--- src/rtl/param_sync_fifo_pkg.sv ---
// Shared defaults and depth derivation for every FIFO variant in the codebase.
package param_sync_fifo_pkg;
  localparam int DEF_DATA_WIDTH = 6;
  localparam int DEF_ADDR_WIDTH = 2;

  function automatic int fifo_depth(input int addr_width);
    return 1 << addr_width;
  endfunction
endpackage

--- src/rtl/fifo_mem.sv ---
// DEPTH x DATA_WIDTH storage, one write port and one registered read port.
// Read data appears one edge after rd_en and is zero in any cycle without a read.
module fifo_mem
  import param_sync_fifo_pkg::*;
#(
  parameter int DATA_WIDTH = DEF_DATA_WIDTH,
  parameter int ADDR_WIDTH = DEF_ADDR_WIDTH
) (
  input  logic                  clk,
  input  logic                  reset,
  input  logic                  wr_en,
  input  logic [ADDR_WIDTH-1:0] wr_addr,
  input  logic [DATA_WIDTH-1:0] wr_data,
  input  logic                  rd_en,
  input  logic [ADDR_WIDTH-1:0] rd_addr,
  output logic [DATA_WIDTH-1:0] rd_data
);
  localparam int DEPTH = fifo_depth(ADDR_WIDTH);

  logic [DATA_WIDTH-1:0] mem [0:DEPTH-1];

  // Storage is intentionally not reset; occupancy tracking makes stale words unreachable.
  always_ff @(posedge clk) begin
    if (wr_en) mem[wr_addr] <= wr_data;
  end

  always_ff @(posedge clk) begin
    if (reset)      rd_data <= '0;
    else if (rd_en) rd_data <= mem[rd_addr];
    else            rd_data <= '0;
  end
endmodule

--- src/rtl/param_sync_fifo.sv ---
// Synchronous FIFO with runtime almost-full/empty thresholds and sticky error flags.
// Read latency one cycle; writes while full (without a read) and reads while empty are dropped and flagged.
module param_sync_fifo
  import param_sync_fifo_pkg::*;
#(
  parameter int DATA_WIDTH = DEF_DATA_WIDTH,
  parameter int ADDR_WIDTH = DEF_ADDR_WIDTH
) (
  input  logic                  clk,
  input  logic                  reset,
  input  logic                  wr_enable,
  input  logic                  rd_enable,
  input  logic [DATA_WIDTH-1:0] data_in,
  input  logic [ADDR_WIDTH:0]   almost_full_th,
  input  logic [ADDR_WIDTH:0]   almost_empty_th,
  input  logic                  err_clear,
  output logic [DATA_WIDTH-1:0] data_out,
  output logic                  valid_out,
  output logic                  full_fifo,
  output logic                  empty_fifo,
  output logic                  almost_full_fifo,
  output logic                  almost_empty_fifo,
  output logic [ADDR_WIDTH:0]   fifo_count,
  output logic                  overflow_err,
  output logic                  underflow_err
);
  localparam int                DEPTH     = fifo_depth(ADDR_WIDTH);
  localparam logic [ADDR_WIDTH:0] DEPTH_CNT = (ADDR_WIDTH+1)'(DEPTH);
  localparam logic [ADDR_WIDTH:0] CNT_ONE   = (ADDR_WIDTH+1)'(1);
  localparam logic [ADDR_WIDTH-1:0] PTR_ONE = ADDR_WIDTH'(1);

  logic [ADDR_WIDTH-1:0] wr_ptr, rd_ptr;
  logic [ADDR_WIDTH:0]   af_level;
  logic                  wr_acc, rd_acc;

  // No read-through: a read into an empty FIFO fails even if a write lands in the same cycle.
  assign rd_acc = rd_enable && !empty_fifo;
  assign wr_acc = wr_enable && (!full_fifo || rd_acc);

  assign full_fifo         = (fifo_count == DEPTH_CNT);
  assign empty_fifo        = (fifo_count == '0);
  assign af_level          = (almost_full_th > DEPTH_CNT) ? DEPTH_CNT : almost_full_th;
  assign almost_full_fifo  = (fifo_count >= af_level);
  assign almost_empty_fifo = (fifo_count <= almost_empty_th);

  always_ff @(posedge clk) begin
    if (reset) begin
      wr_ptr        <= '0;
      rd_ptr        <= '0;
      fifo_count    <= '0;
      valid_out     <= 1'b0;
      overflow_err  <= 1'b0;
      underflow_err <= 1'b0;
    end else begin
      if (wr_acc) wr_ptr <= wr_ptr + PTR_ONE;
      if (rd_acc) rd_ptr <= rd_ptr + PTR_ONE;
      case ({wr_acc, rd_acc})
        2'b10:   fifo_count <= fifo_count + CNT_ONE;
        2'b01:   fifo_count <= fifo_count - CNT_ONE;
        default: fifo_count <= fifo_count;
      endcase
      valid_out <= rd_acc;
      // A new error outranks a simultaneous clear.
      if (wr_enable && !wr_acc) overflow_err <= 1'b1;
      else if (err_clear)       overflow_err <= 1'b0;
      if (rd_enable && !rd_acc) underflow_err <= 1'b1;
      else if (err_clear)       underflow_err <= 1'b0;
    end
  end

  fifo_mem #(
    .DATA_WIDTH(DATA_WIDTH),
    .ADDR_WIDTH(ADDR_WIDTH)
  ) u_mem (
    .clk     (clk),
    .reset   (reset),
    .wr_en   (wr_acc),
    .wr_addr (wr_ptr),
    .wr_data (data_in),
    .rd_en   (rd_acc),
    .rd_addr (rd_ptr),
    .rd_data (data_out)
  );
endmodule

--- config.mk ---
export PLATFORM = ihp-sg13g2
export DESIGN_NAME = param_sync_fifo
export DESIGN_NICKNAME = d
export VERILOG_FILES = /design/src/rtl/param_sync_fifo_pkg.sv /design/src/rtl/fifo_mem.sv /design/src/rtl/param_sync_fifo.sv
export SDC_FILE = /design/constraint.sdc
export NUM_CORES = 1
export LEC_CHECK = 0
export BUFFER_PORTS_ARGS = -buffer_cell sg13g2_buf_2
export CELL_PAD_IN_SITES_DETAIL_PLACEMENT = 0
export CELL_PAD_IN_SITES_GLOBAL_PLACEMENT = 1
export CORE_MARGIN = 17
export CORE_UTILIZATION = 50
export CTS_BUF_LIST = sg13g2_buf_4
export CTS_CLUSTER_DIAMETER = 200
export CTS_CLUSTER_SIZE = 6
export DETAILED_ROUTE_END_ITERATION = 10
export PLACE_DENSITY = 0.93
export SETUP_SLACK_MARGIN = 0.5
export SKIP_CTS_REPAIR_TIMING = 1
export SLEW_MARGIN = 25
export SYNTH_ARGS = -nofsm -noshare
export SYNTH_HDL_FRONTEND = slang
export SYNTH_SLANG_ARGS = --single-unit
--- constraint.sdc ---
create_clock -name clk -period 1.5 [get_ports clk]
set_input_delay 0.3 -clock clk [delete_from_list [all_inputs] [get_ports clk]]
set_output_delay 0.3 -clock clk [all_outputs]
set_load 0.02 [all_outputs]
==> results.cfg, run 1 <==
[sta]
finalCriticalPeriod_ns = 1.15
skew_ns = 0.00530
setup_violating_endpoint_count_in_the_final_report = 0
finalHoldViolCount = 0
final_max_slew_viol_count = 0
timing.fmax_mhz = 868
setup_tns_ns = 0
timing.final.ws_setup_ns = 0.348
finalCritPeriodShare_pct = 76.8
grt_setup_unrepaired = yes
drv_fanout = 0
max_slew.worst_pin.slew_ns = 0.365
max_slew_margin_pct = 85.4

[final_layout]
area_growth_syn_to_layout_pct = 29.0
finish.cell_count_without_fillers = 255
layout.nets = 267
drive_above_1_share_pct = 26.3
post_layout_inst_area_mm2 = 0.00439
n_antenna_cell = 0

[job]
drv_cap = 0

[clock_tree]
clk_root_buffer_cell = sg13g2_buf_4
clkSinkCount = 40
cts_inserted_buffers = 9
clkTransAtPathRegs_ns = 0.04
ctsHtreeMaxLevel = 3
cts.path.max_buffers = 2
cts_tree = done
clk_latency_ns = 0.22

[synth]
synth_seq_cells = 40
post_synth_design_cell_area_mm2 = 0.00340
distinct_cell_type_count_after_synthesis = 32
yosys_warnings = 1
synth_cells = 146
synth.avg_cell_area_um2 = 23.3
synth-main-ff-cell = sg13g2_dfrbpq_1
yosysSeqAreaShare_pct = 57.6

[placement]
io_buffers = 32
hpwlAfterDp_um = 4010
placedCellCount = 213
gpl.final_weighted_congestion = 0.448
placed_area_mm2 = 0.00388
placement.setup.worst_slack_ns = 0.292

[setup_path]
worst_ep_required_time_ns = 1.20
critical_path_class = register to primary output
critPathArrivalTime_ns = 0.85
cell_family_with_the_largest_share_of_critical_path_delay = flip-flops
worstReg2RegStart = fifo_count[0]
crit_path_max_fanout = 6
crit_chain = inv_4 -> a22oi_1 -> a21oi_1 -> o21ai_1 -> buf_2
r2r_setup_slk_ns = 0.36
critical_path_buf_inv_count = 2
critical-path-max-stage-delay_ns = 0.23
r2r_end = fifo_count[2]
length_in_cells_of_the_worst_reg_to_reg_path = 11
critical_path.slowest_cell = sg13g2_dfrbpq_2
worstSetupStartpointType = register
timing.critical_path.to_type = primary output

[power]
ir_drop_mv = 4.13
p_int_mw = 2.17
clkPwrFrac_pct = 18.3
p_leak_nw = 161
p_sw_mw = 0.438
p_seq_share_pct = 69.7
power_per_cell_area_mw_per_mm2 = 595
power.switching_fraction_pct = 16.8
power.combinational.fraction_pct = 12.0

[global_routing]
total_routing_usage_reported_by_global_routing_pct = 5.63
grt_first_pass_wirelength_um = 8370
grt_max_degree = 9
first_global_vias = 1266
grt_antenna_before_repair = 0
global_route.overflow_total = 0

[drt]
drt_iter0_markers = 68
routed-via-count = 1318
drt.antenna.violating_nets = 0
routed_metal4_length_um = 127
drcViolationCount = 0
metal3_length_um = 2250
avgViaCountPerCell = 5.17
detail_route.wl_per_cell_um = 23.1
drt-pass1-iter-count = 4
wirelength_um = 5890
total_routed_wire_length_on_the_metal2_layer_um = 3510

[floorplanning]
floorplan.die.height_um = 117
io-pin-count = 33
die-area_mm2 = 0.0136
start_util_pct = 52.2
die-width_um = 117
floorplan.core_area_mm2 = 0.00652
core.rowCount = 21
tap_cells = 0

[hold_path]
hold_end = wr_ptr[1]
min-delay-start = reset
worstHoldPathType = primary input to register
min_path_cells = 2

[outcome]
outcome = complete, no violations
[routing by layer]
metal   part of all wire (%)  GRT usage [%]  up-vias
Metal4                   2.2              0        0
Metal1                     -              -      720
Metal3                    38           7.98       32
Metal2                    60           15.5      566
Metal5                     0              0        -
[power groups by stage]
stage          Clock [mW]  Combinational (mW)  Sequential [mW]
3_3_place_gp            0               0.270             1.83
3_5_place_dp            0               0.280             1.84
6_report            0.477               0.314             1.82
2_1_floorplan           0               0.231             1.81
4_1_cts             0.483               0.283             1.82
5_1_grt             0.531               0.345             1.84
[synthesized netlist by cell type, types with 2 or more instances]
master / instances / share of area [%]
sg13g2_nand3b_1: 2 / 0.75
sg13g2_a21oi_2: 2 / 0.85
sg13g2_and2_1: 8 / 2.1
sg13g2_xnor2_1: 3 / 1.3
sg13g2_inv_1: 10 / 1.6
sg13g2_dfrbpq_1: 40 / 58
sg13g2_a21oi_1: 7 / 1.9
sg13g2_mux4_1: 6 / 6.7
sg13g2_a22oi_1: 4 / 1.3
sg13g2_nor2b_1: 2 / 0.53
sg13g2_o21ai_1: 2 / 0.53
sg13g2_mux2_1: 24 / 13
sg13g2_nand2_1: 3 / 0.64
sg13g2_buf_4: 2 / 0.85
sg13g2_nor2_2: 2 / 0.64
sg13g2_nor2b_2: 2 / 0.75
sg13g2_nor2_1: 7 / 1.5
sg13g2_xor2_1: 2 / 0.85
sg13g2_nand3_1: 3 / 0.80
sg13g2_nand2b_1: 2 / 0.53
sg13g2_buf_1: 2 / 0.43
[kinds of logic (layout without fill, tap and decap cells)]
family	Yosys count	count (layout)	synth area share, %
AOI/OAI and AO/OA	17	17	5.33
xor gates and xnor gates	5	5	2.13
buffers and inverters	17	87	5.17
DFF	40	40	57.6
muxes	30	30	19.5
other	1	40	0.213
and+or+nand+nor	36	36	10.1
[placed cells by master (no fill, tap or decap), drive strengths merged]
master	count
a21o	1
a21oi	9
a221oi	1
a22oi	4
and2	8
and3	1
buf	70
dfrbpq	40
inv	17
mux2	24
mux4	6
nand2	3
nand2b	2
nand3	3
nand3b	2
nor2	9
nor2b	4
nor3	2
nor4	1
o21ai	2
or3	1
tiehi	40
xnor2	3
xor2	2
[flip-flops by register name (all words and copies together) (netlist names)]
signal,count
u_mem.mem,24
u_mem.rd_data,6
fifo_count,3
rd_ptr,2
wr_ptr,2
overflow_err,1
underflow_err,1
valid_out,1
[stage by stage]
| stage | power [mW] | hold slack [ns] | utilization (%) |
|---|---|---|---|
| floorplan | 2.04 | 0.299 | - |
| global placement | 2.10 | 0.308 | 59.6 |
| detailed placement | 2.12 | 0.312 | 59.6 |
| CTS | 2.59 | 0.246 | 62.2 |
| global route | 2.71 | 0.242 | 67.4 |
| finish | 2.61 | 0.249 | 67.4 |
[worst max path at each step]
| stage | cells after the start | slack, ns | to | from |
|---|---|---|---|---|
| after detailed placement | 5 | 0.29 | u_mem.mem[0][0] | rd_enable |
| final | 5 | 0.35 | almost_full_fifo | fifo_count[1] |
| after global routing | 11 | 0.27 | fifo_count[2] | fifo_count[0] |
| after CTS | 5 | 0.14 | almost_empty_fifo | fifo_count[2] |
| after global placement | 5 | 0.32 | u_mem.mem[0][1] | rd_enable |
| after floorplan | 5 | 0.51 | almost_full_fifo | fifo_count[1] |
[layout make-up]
| type | count | area (µm²) |
|---|---|---|
| clock buffer | 9 | 131 |
| clock inverter | 7 | 38.1 |
| fill | 302 | 2120 |
| inverter | 10 | 70.8 |
| multi-input combinational | 88 | 1280 |
| sequential | 40 | 1970 |
| tie | 40 | 290 |
| timing repair buffer | 61 | 611 |
Note: power is estimated with default switching activity, not from simulation.
==> run 2: changes to the inputs <==
- CORE_UTILIZATION: 50 -> 48
- PLACE_DENSITY: 0.93 -> 0.9
- clock period: 1.5 -> 1.07 ns (I/O delays scaled with it)
==> results.cfg, run 2 (same netlist as run 1, synthesis figures left out) <==
[outcome]
outcome = finished with violations
violations = negative setup slack

[final_layout]
sequential_cell_area_mm2 = 0.00197
n_antenna_cell = 0
max_flop_register = u_mem.mem
layout.nets = 279
number_of_flip_flops_under_the_largest_register_name = 24
multiInputGateArea_mm2 = 0.00131
leading_cell_type_in_the_layout_fill_and_taps_excluded = sg13g2_tiehi
drive_above_1_share_pct = 30.0
finish.cell_count_without_fillers = 267
largestRegisters = u_mem.mem x24, u_mem.rd_data x6, fifo_count x3
area_growth_syn_to_layout_pct = 39.0
filler_cell_count = 283
mostFrequentLayoutCells = sg13g2_tiehi (40), sg13g2_dfrbpq_1 (33), sg13g2_buf_1 (29), sg13g2_mux2_1 (24), sg13g2_buf_2 (23)

[global_routing]
grt_max_degree = 9
grt_antenna_before_repair = 0
global_route.overflow_total = 0
first_global_vias = 1300
total_routing_usage_reported_by_global_routing_pct = 5.78
grt_first_pass_wirelength_um = 8610

[floorplanning]
io-pin-count = 33
die-area_mm2 = 0.0140
die-width_um = 118
core.rowCount = 21
floorplan.die.height_um = 118
tap_cells = 0
floorplan.core_area_mm2 = 0.00663
start_util_pct = 51.3

[clock_tree]
clkSinkCount = 40
clk_root_buffer_cell = sg13g2_buf_4
clk_latency_ns = 0.23
ctsHtreeMaxLevel = 3
cts_tree = done
cts.path.max_buffers = 2
cts_inserted_buffers = 9
clkTransAtPathRegs_ns = 0.04

[job]
drv_cap = 0

[setup_path]
worst_ep_required_time_ns = 0.86
worstReg2RegStart = fifo_count[1]
critical_path_class = register to primary output
critPathArrivalTime_ns = 0.88
timing.critical_path.to_type = primary output
length_in_cells_of_the_worst_reg_to_reg_path = 7
crit_path_max_fanout = 5
r2r_end = u_mem.mem[2][1]
r2r_setup_slk_ns = 0.05
worstSetupStartpointType = register

[placement]
gpl.final_weighted_congestion = 0.454
placedCellCount = 222
hpwlAfterDp_um = 4210
io_buffers = 32
placement.setup.worst_slack_ns = 0.0182

[drt]
avgViaCountPerCell = 5.12
routed-via-count = 1367
drcViolationCount = 0
drt.antenna.violating_nets = 0
drt_iter0_markers = 44
detail_route.wl_per_cell_um = 22.7
drt-pass1-iter-count = 4
wirelength_um = 6070

[sta]
setup_violating_endpoint_count_in_the_final_report = 3
grt_setup_unrepaired = yes
finalCriticalPeriod_ns = 1.10
max_slew.worst_pin.slew_ns = 0.229
drv_fanout = 0
finalHoldViolCount = 0
max_slew_margin_pct = 90.9
final_max_slew_viol_count = 0
timing.fmax_mhz = 913
finalHoldWorstSlack_ns = 0.162
skew_ns = 0.00672
finalCritPeriodShare_pct = 102
timing.final.ws_setup_ns = -0.0253

[hold_path]
hold_end = fifo_count[1]
min_path_cells = 2
min-delay-start = reset
worstHoldPathType = primary input to register

[power]
ir_drop_mv = 5.72
power_per_cell_area_mw_per_mm2 = 788
p_leak_nw = 157
design_power_total_mw = 3.73
[run 2: changes by cell type in the layout (fill, tap and decap cells not counted), moves of 2 or more]
| cell | delta |
|---|---|
| sg13g2_a21oi_1 | -3 |
| sg13g2_a21oi_2 | +3 |
| sg13g2_buf_1 | +7 |
| sg13g2_buf_2 | -8 |
| sg13g2_buf_8 | +14 |
| sg13g2_dfrbpq_1 | -4 |
| sg13g2_dfrbpq_2 | +4 |
| sg13g2_inv_4 | -2 |
| sg13g2_inv_8 | +2 |
| sg13g2_nor2b_1 | -2 |
| sg13g2_nor2b_2 | +2 |
[run 2: critical path, stage by stage (launching register included)]
cell and delay (ns):
sg13g2_dfrbpq_2 0.19, sg13g2_buf_8 0.08, sg13g2_buf_2 0.08, sg13g2_nor3_2 0.11, sg13g2_buf_2 0.11, sg13g2_buf_8 0.08
[run 2: worst max-delay path by stage]
stage	startpoint	endpoint	cells after the start
5_1_grt	fifo_count[0]	almost_full_fifo	6
3_3_place_gp	rd_enable	u_mem.mem[0][3]	5
4_1_cts	fifo_count[1]	almost_full_fifo	6
2_1_floorplan	fifo_count[1]	u_mem.mem[1][0]	5
3_5_place_dp	rd_enable	u_mem.mem[0][4]	5
6_report	fifo_count[1]	empty_fifo	5
[run 2: layout make-up]
type	instances	share of cell area, %
Multi-Input combinational cell	88	27.7
Timing Repair Buffer	73	19.1
Clock inverter	7	0.806
Tie cell	40	6.14
Sequential cell	40	41.7
Inverter	10	1.80
Clock buffer	9	2.76
[run 2: per-stage QoR]
stage	area [µm²]	setup TNS, ns	util (%)
floorplan	3710	0	-
global placement	3980	0	60.0
detailed placement	3980	0	60.0
CTS	4150	-0.396	62.6
global route	4730	-0.312	71.3
finish	4730	-0.0492	71.3
[run 2: where the power goes]
group | switching (mW) | internal [mW] | total (mW)
logic | 0.176 | 0.326 | 0.502
clock network | 0.341 | 0.328 | 0.669
registers | 0.119 | 2.44 | 2.55
total | 0.636 | 3.09 | 3.73
[run 2: per-layer routing]
| metal | vias to the layer above | wire (µm) | global-route usage [%] |
|---|---|---|---|
| Metal1 | 746 | - | - |
| Metal2 | 594 | 3530 | 15.5 |
| Metal3 | 27 | 2360 | 8.48 |
| Metal4 | 0 | 173 | 0 |
| Metal5 | - | 0 | 0 |
==> run 3: changes to the inputs <==
- CORE_UTILIZATION: 48 -> 43
- PLACE_DENSITY: 0.9 -> default
- PLACE_DENSITY_LB_ADDON: default -> 0.1
- clock period: 1.07 -> 1 ns (I/O delays scaled with it)
==> results.cfg, run 3 (same netlist as run 1, synthesis figures left out) <==
[sta]
skew_ns = 0.00390
max_slew_margin_pct = 90.6
drv_fanout = 0
timing.fmax_mhz = 913
max_slew.worst_pin.slew_ns = 0.236
grt_setup_unrepaired = yes
setup_violating_endpoint_count_in_the_final_report = 17
timing.final.ws_setup_ns = -0.0950
finalHoldWorstSlack_ns = 0.161
finalCritPeriodShare_pct = 109
finalHoldViolCount = 0
finalCriticalPeriod_ns = 1.09
final_max_slew_viol_count = 0

[clock_tree]
clk_root_buffer_cell = sg13g2_buf_4
cts_tree = done
cts_inserted_buffers = 9
clk_latency_ns = 0.22
ctsHtreeMaxLevel = 3
cts.path.max_buffers = 2
clkSinkCount = 40
clkTransAtPathRegs_ns = 0.04

[final_layout]
post_layout_inst_area_mm2 = 0.00486
n_antenna_cell = 0
number_of_flip_flops_under_the_largest_register_name = 24
largestRegisters = u_mem.mem x24, u_mem.rd_data x6, fifo_count x3
max_flop_register = u_mem.mem
area_growth_syn_to_layout_pct = 42.9
layout.nets = 280
filler_cell_count = 380
multiInputGateArea_mm2 = 0.00130
leading_cell_type_in_the_layout_fill_and_taps_excluded = sg13g2_tiehi
mostFrequentLayoutCells = sg13g2_tiehi (40), sg13g2_dfrbpq_1 (30), sg13g2_buf_2 (26), sg13g2_mux2_1 (24), sg13g2_buf_8 (23)
drive_above_1_share_pct = 32.8
sequential_cell_area_mm2 = 0.00198

[floorplanning]
die-width_um = 123
floorplan.die.height_um = 123
core.rowCount = 23
floorplan.core_area_mm2 = 0.00768
io-pin-count = 33
die-area_mm2 = 0.0151
tap_cells = 0
start_util_pct = 44.3

[setup_path]
timing.critical_path.to_type = primary output
worst_ep_required_time_ns = 0.80
critical_path_class = register to primary output
crit_path_max_fanout = 6
worstSetupStartpointType = register
r2r_setup_slk_ns = -0.02
critPathArrivalTime_ns = 0.89

[drt]
wirelength_um = 6160
routed_metal4_length_um = 155
total_routed_wire_length_on_the_metal2_layer_um = 3630
routed-via-count = 1399
drt_iter0_markers = 67
metal3_length_um = 2380
avgViaCountPerCell = 5.22
drt.antenna.violating_nets = 0
drcViolationCount = 0
drt-pass1-iter-count = 4
detail_route.wl_per_cell_um = 23.0

[outcome]
outcome = finished with violations
violations = negative setup slack

[placement]
hpwlAfterDp_um = 4280
placed_area_mm2 = 0.00409
placement.setup.worst_slack_ns = -0.0913
io_buffers = 32
gpl.final_weighted_congestion = 0.461

[job]
drv_cap = 0

[power]
ir_drop_mv = 6.78
p_leak_nw = 216
power_per_cell_area_mw_per_mm2 = 821

[global_routing]
total_routing_usage_reported_by_global_routing_pct = 5.38
grt_antenna_before_repair = 0
grt_first_pass_wirelength_um = 8890
global_route.overflow_total = 0
grt_max_degree = 9
first_global_vias = 1326

[hold_path]
worstHoldPathType = primary input to register
## run 3: cell types whose count changed in the layout (fill, tap and decap cells not counted)
cell and change:
sg13g2_buf_1 -7, sg13g2_buf_2 +3, sg13g2_buf_8 +3, sg13g2_dfrbpq_1 -3, sg13g2_dfrbpq_2 +3, sg13g2_buf_16 +2
sg13g2_and2_1 +1, sg13g2_and2_2 -1, sg13g2_nand2_1 +1, sg13g2_nand2_2 -1, sg13g2_nand2b_1 +1, sg13g2_nand2b_2 -1
## run 3: final cells by class
cell class	count	share of cell area, %
Sequential cell	40	40.7
Multi-Input combinational cell	88	26.7
Timing Repair Buffer	74	21.5
Tie cell	40	5.97
Clock buffer	9	2.69
Inverter	10	1.75
Clock inverter	7	0.784
## run 3: layer usage
metal | vias to the layer above | global-route usage (%) | part of all wire (%)
Metal2 | 635 | 14.5 | 59
Metal3 | 21 | 7.86 | 39
Metal1 | 743 | - | -
Metal4 | 0 | 0 | 2.5
Metal5 | - | 0 | 0
## run 3: worst max-delay path, cell delays in order (launching register included)
cell             delay [ns]
sg13g2_dfrbpq_2        0.19
sg13g2_buf_8           0.08
sg13g2_buf_2           0.08
sg13g2_nor3_2          0.11
sg13g2_buf_2           0.13
sg13g2_buf_8           0.08
## run 3: final timing paths
path | start | end | cells past startpoint
worst max-delay path | fifo_count[1] | empty_fifo | 5
worst min-delay path | reset | fifo_count[0] | 2
worst max register to register | fifo_count[2] | u_mem.mem[1][5] | 7
worst min register to register | u_mem.mem[2][3] | u_mem.mem[2][3] | 1
## run 3: power breakdown
part           internal (mW)  total [mW]  switching [mW]
Sequential              2.61        2.72           0.114
Clock                  0.351       0.718           0.366
Combinational          0.361       0.552           0.191
Total                   3.32        3.99           0.671
## run 3: stage by stage
stage               utilization, %  power, mW  instances  setup TNS, ns
floorplan                        -       3.06        185              0
global placement              53.2       3.19        230         -0.207
detailed placement            53.2       3.21        230         -0.587
CTS                           55.4       3.93        246         -0.878
global route                  63.3       4.16        268          -1.99
finish                        63.3       3.99        268         -0.389
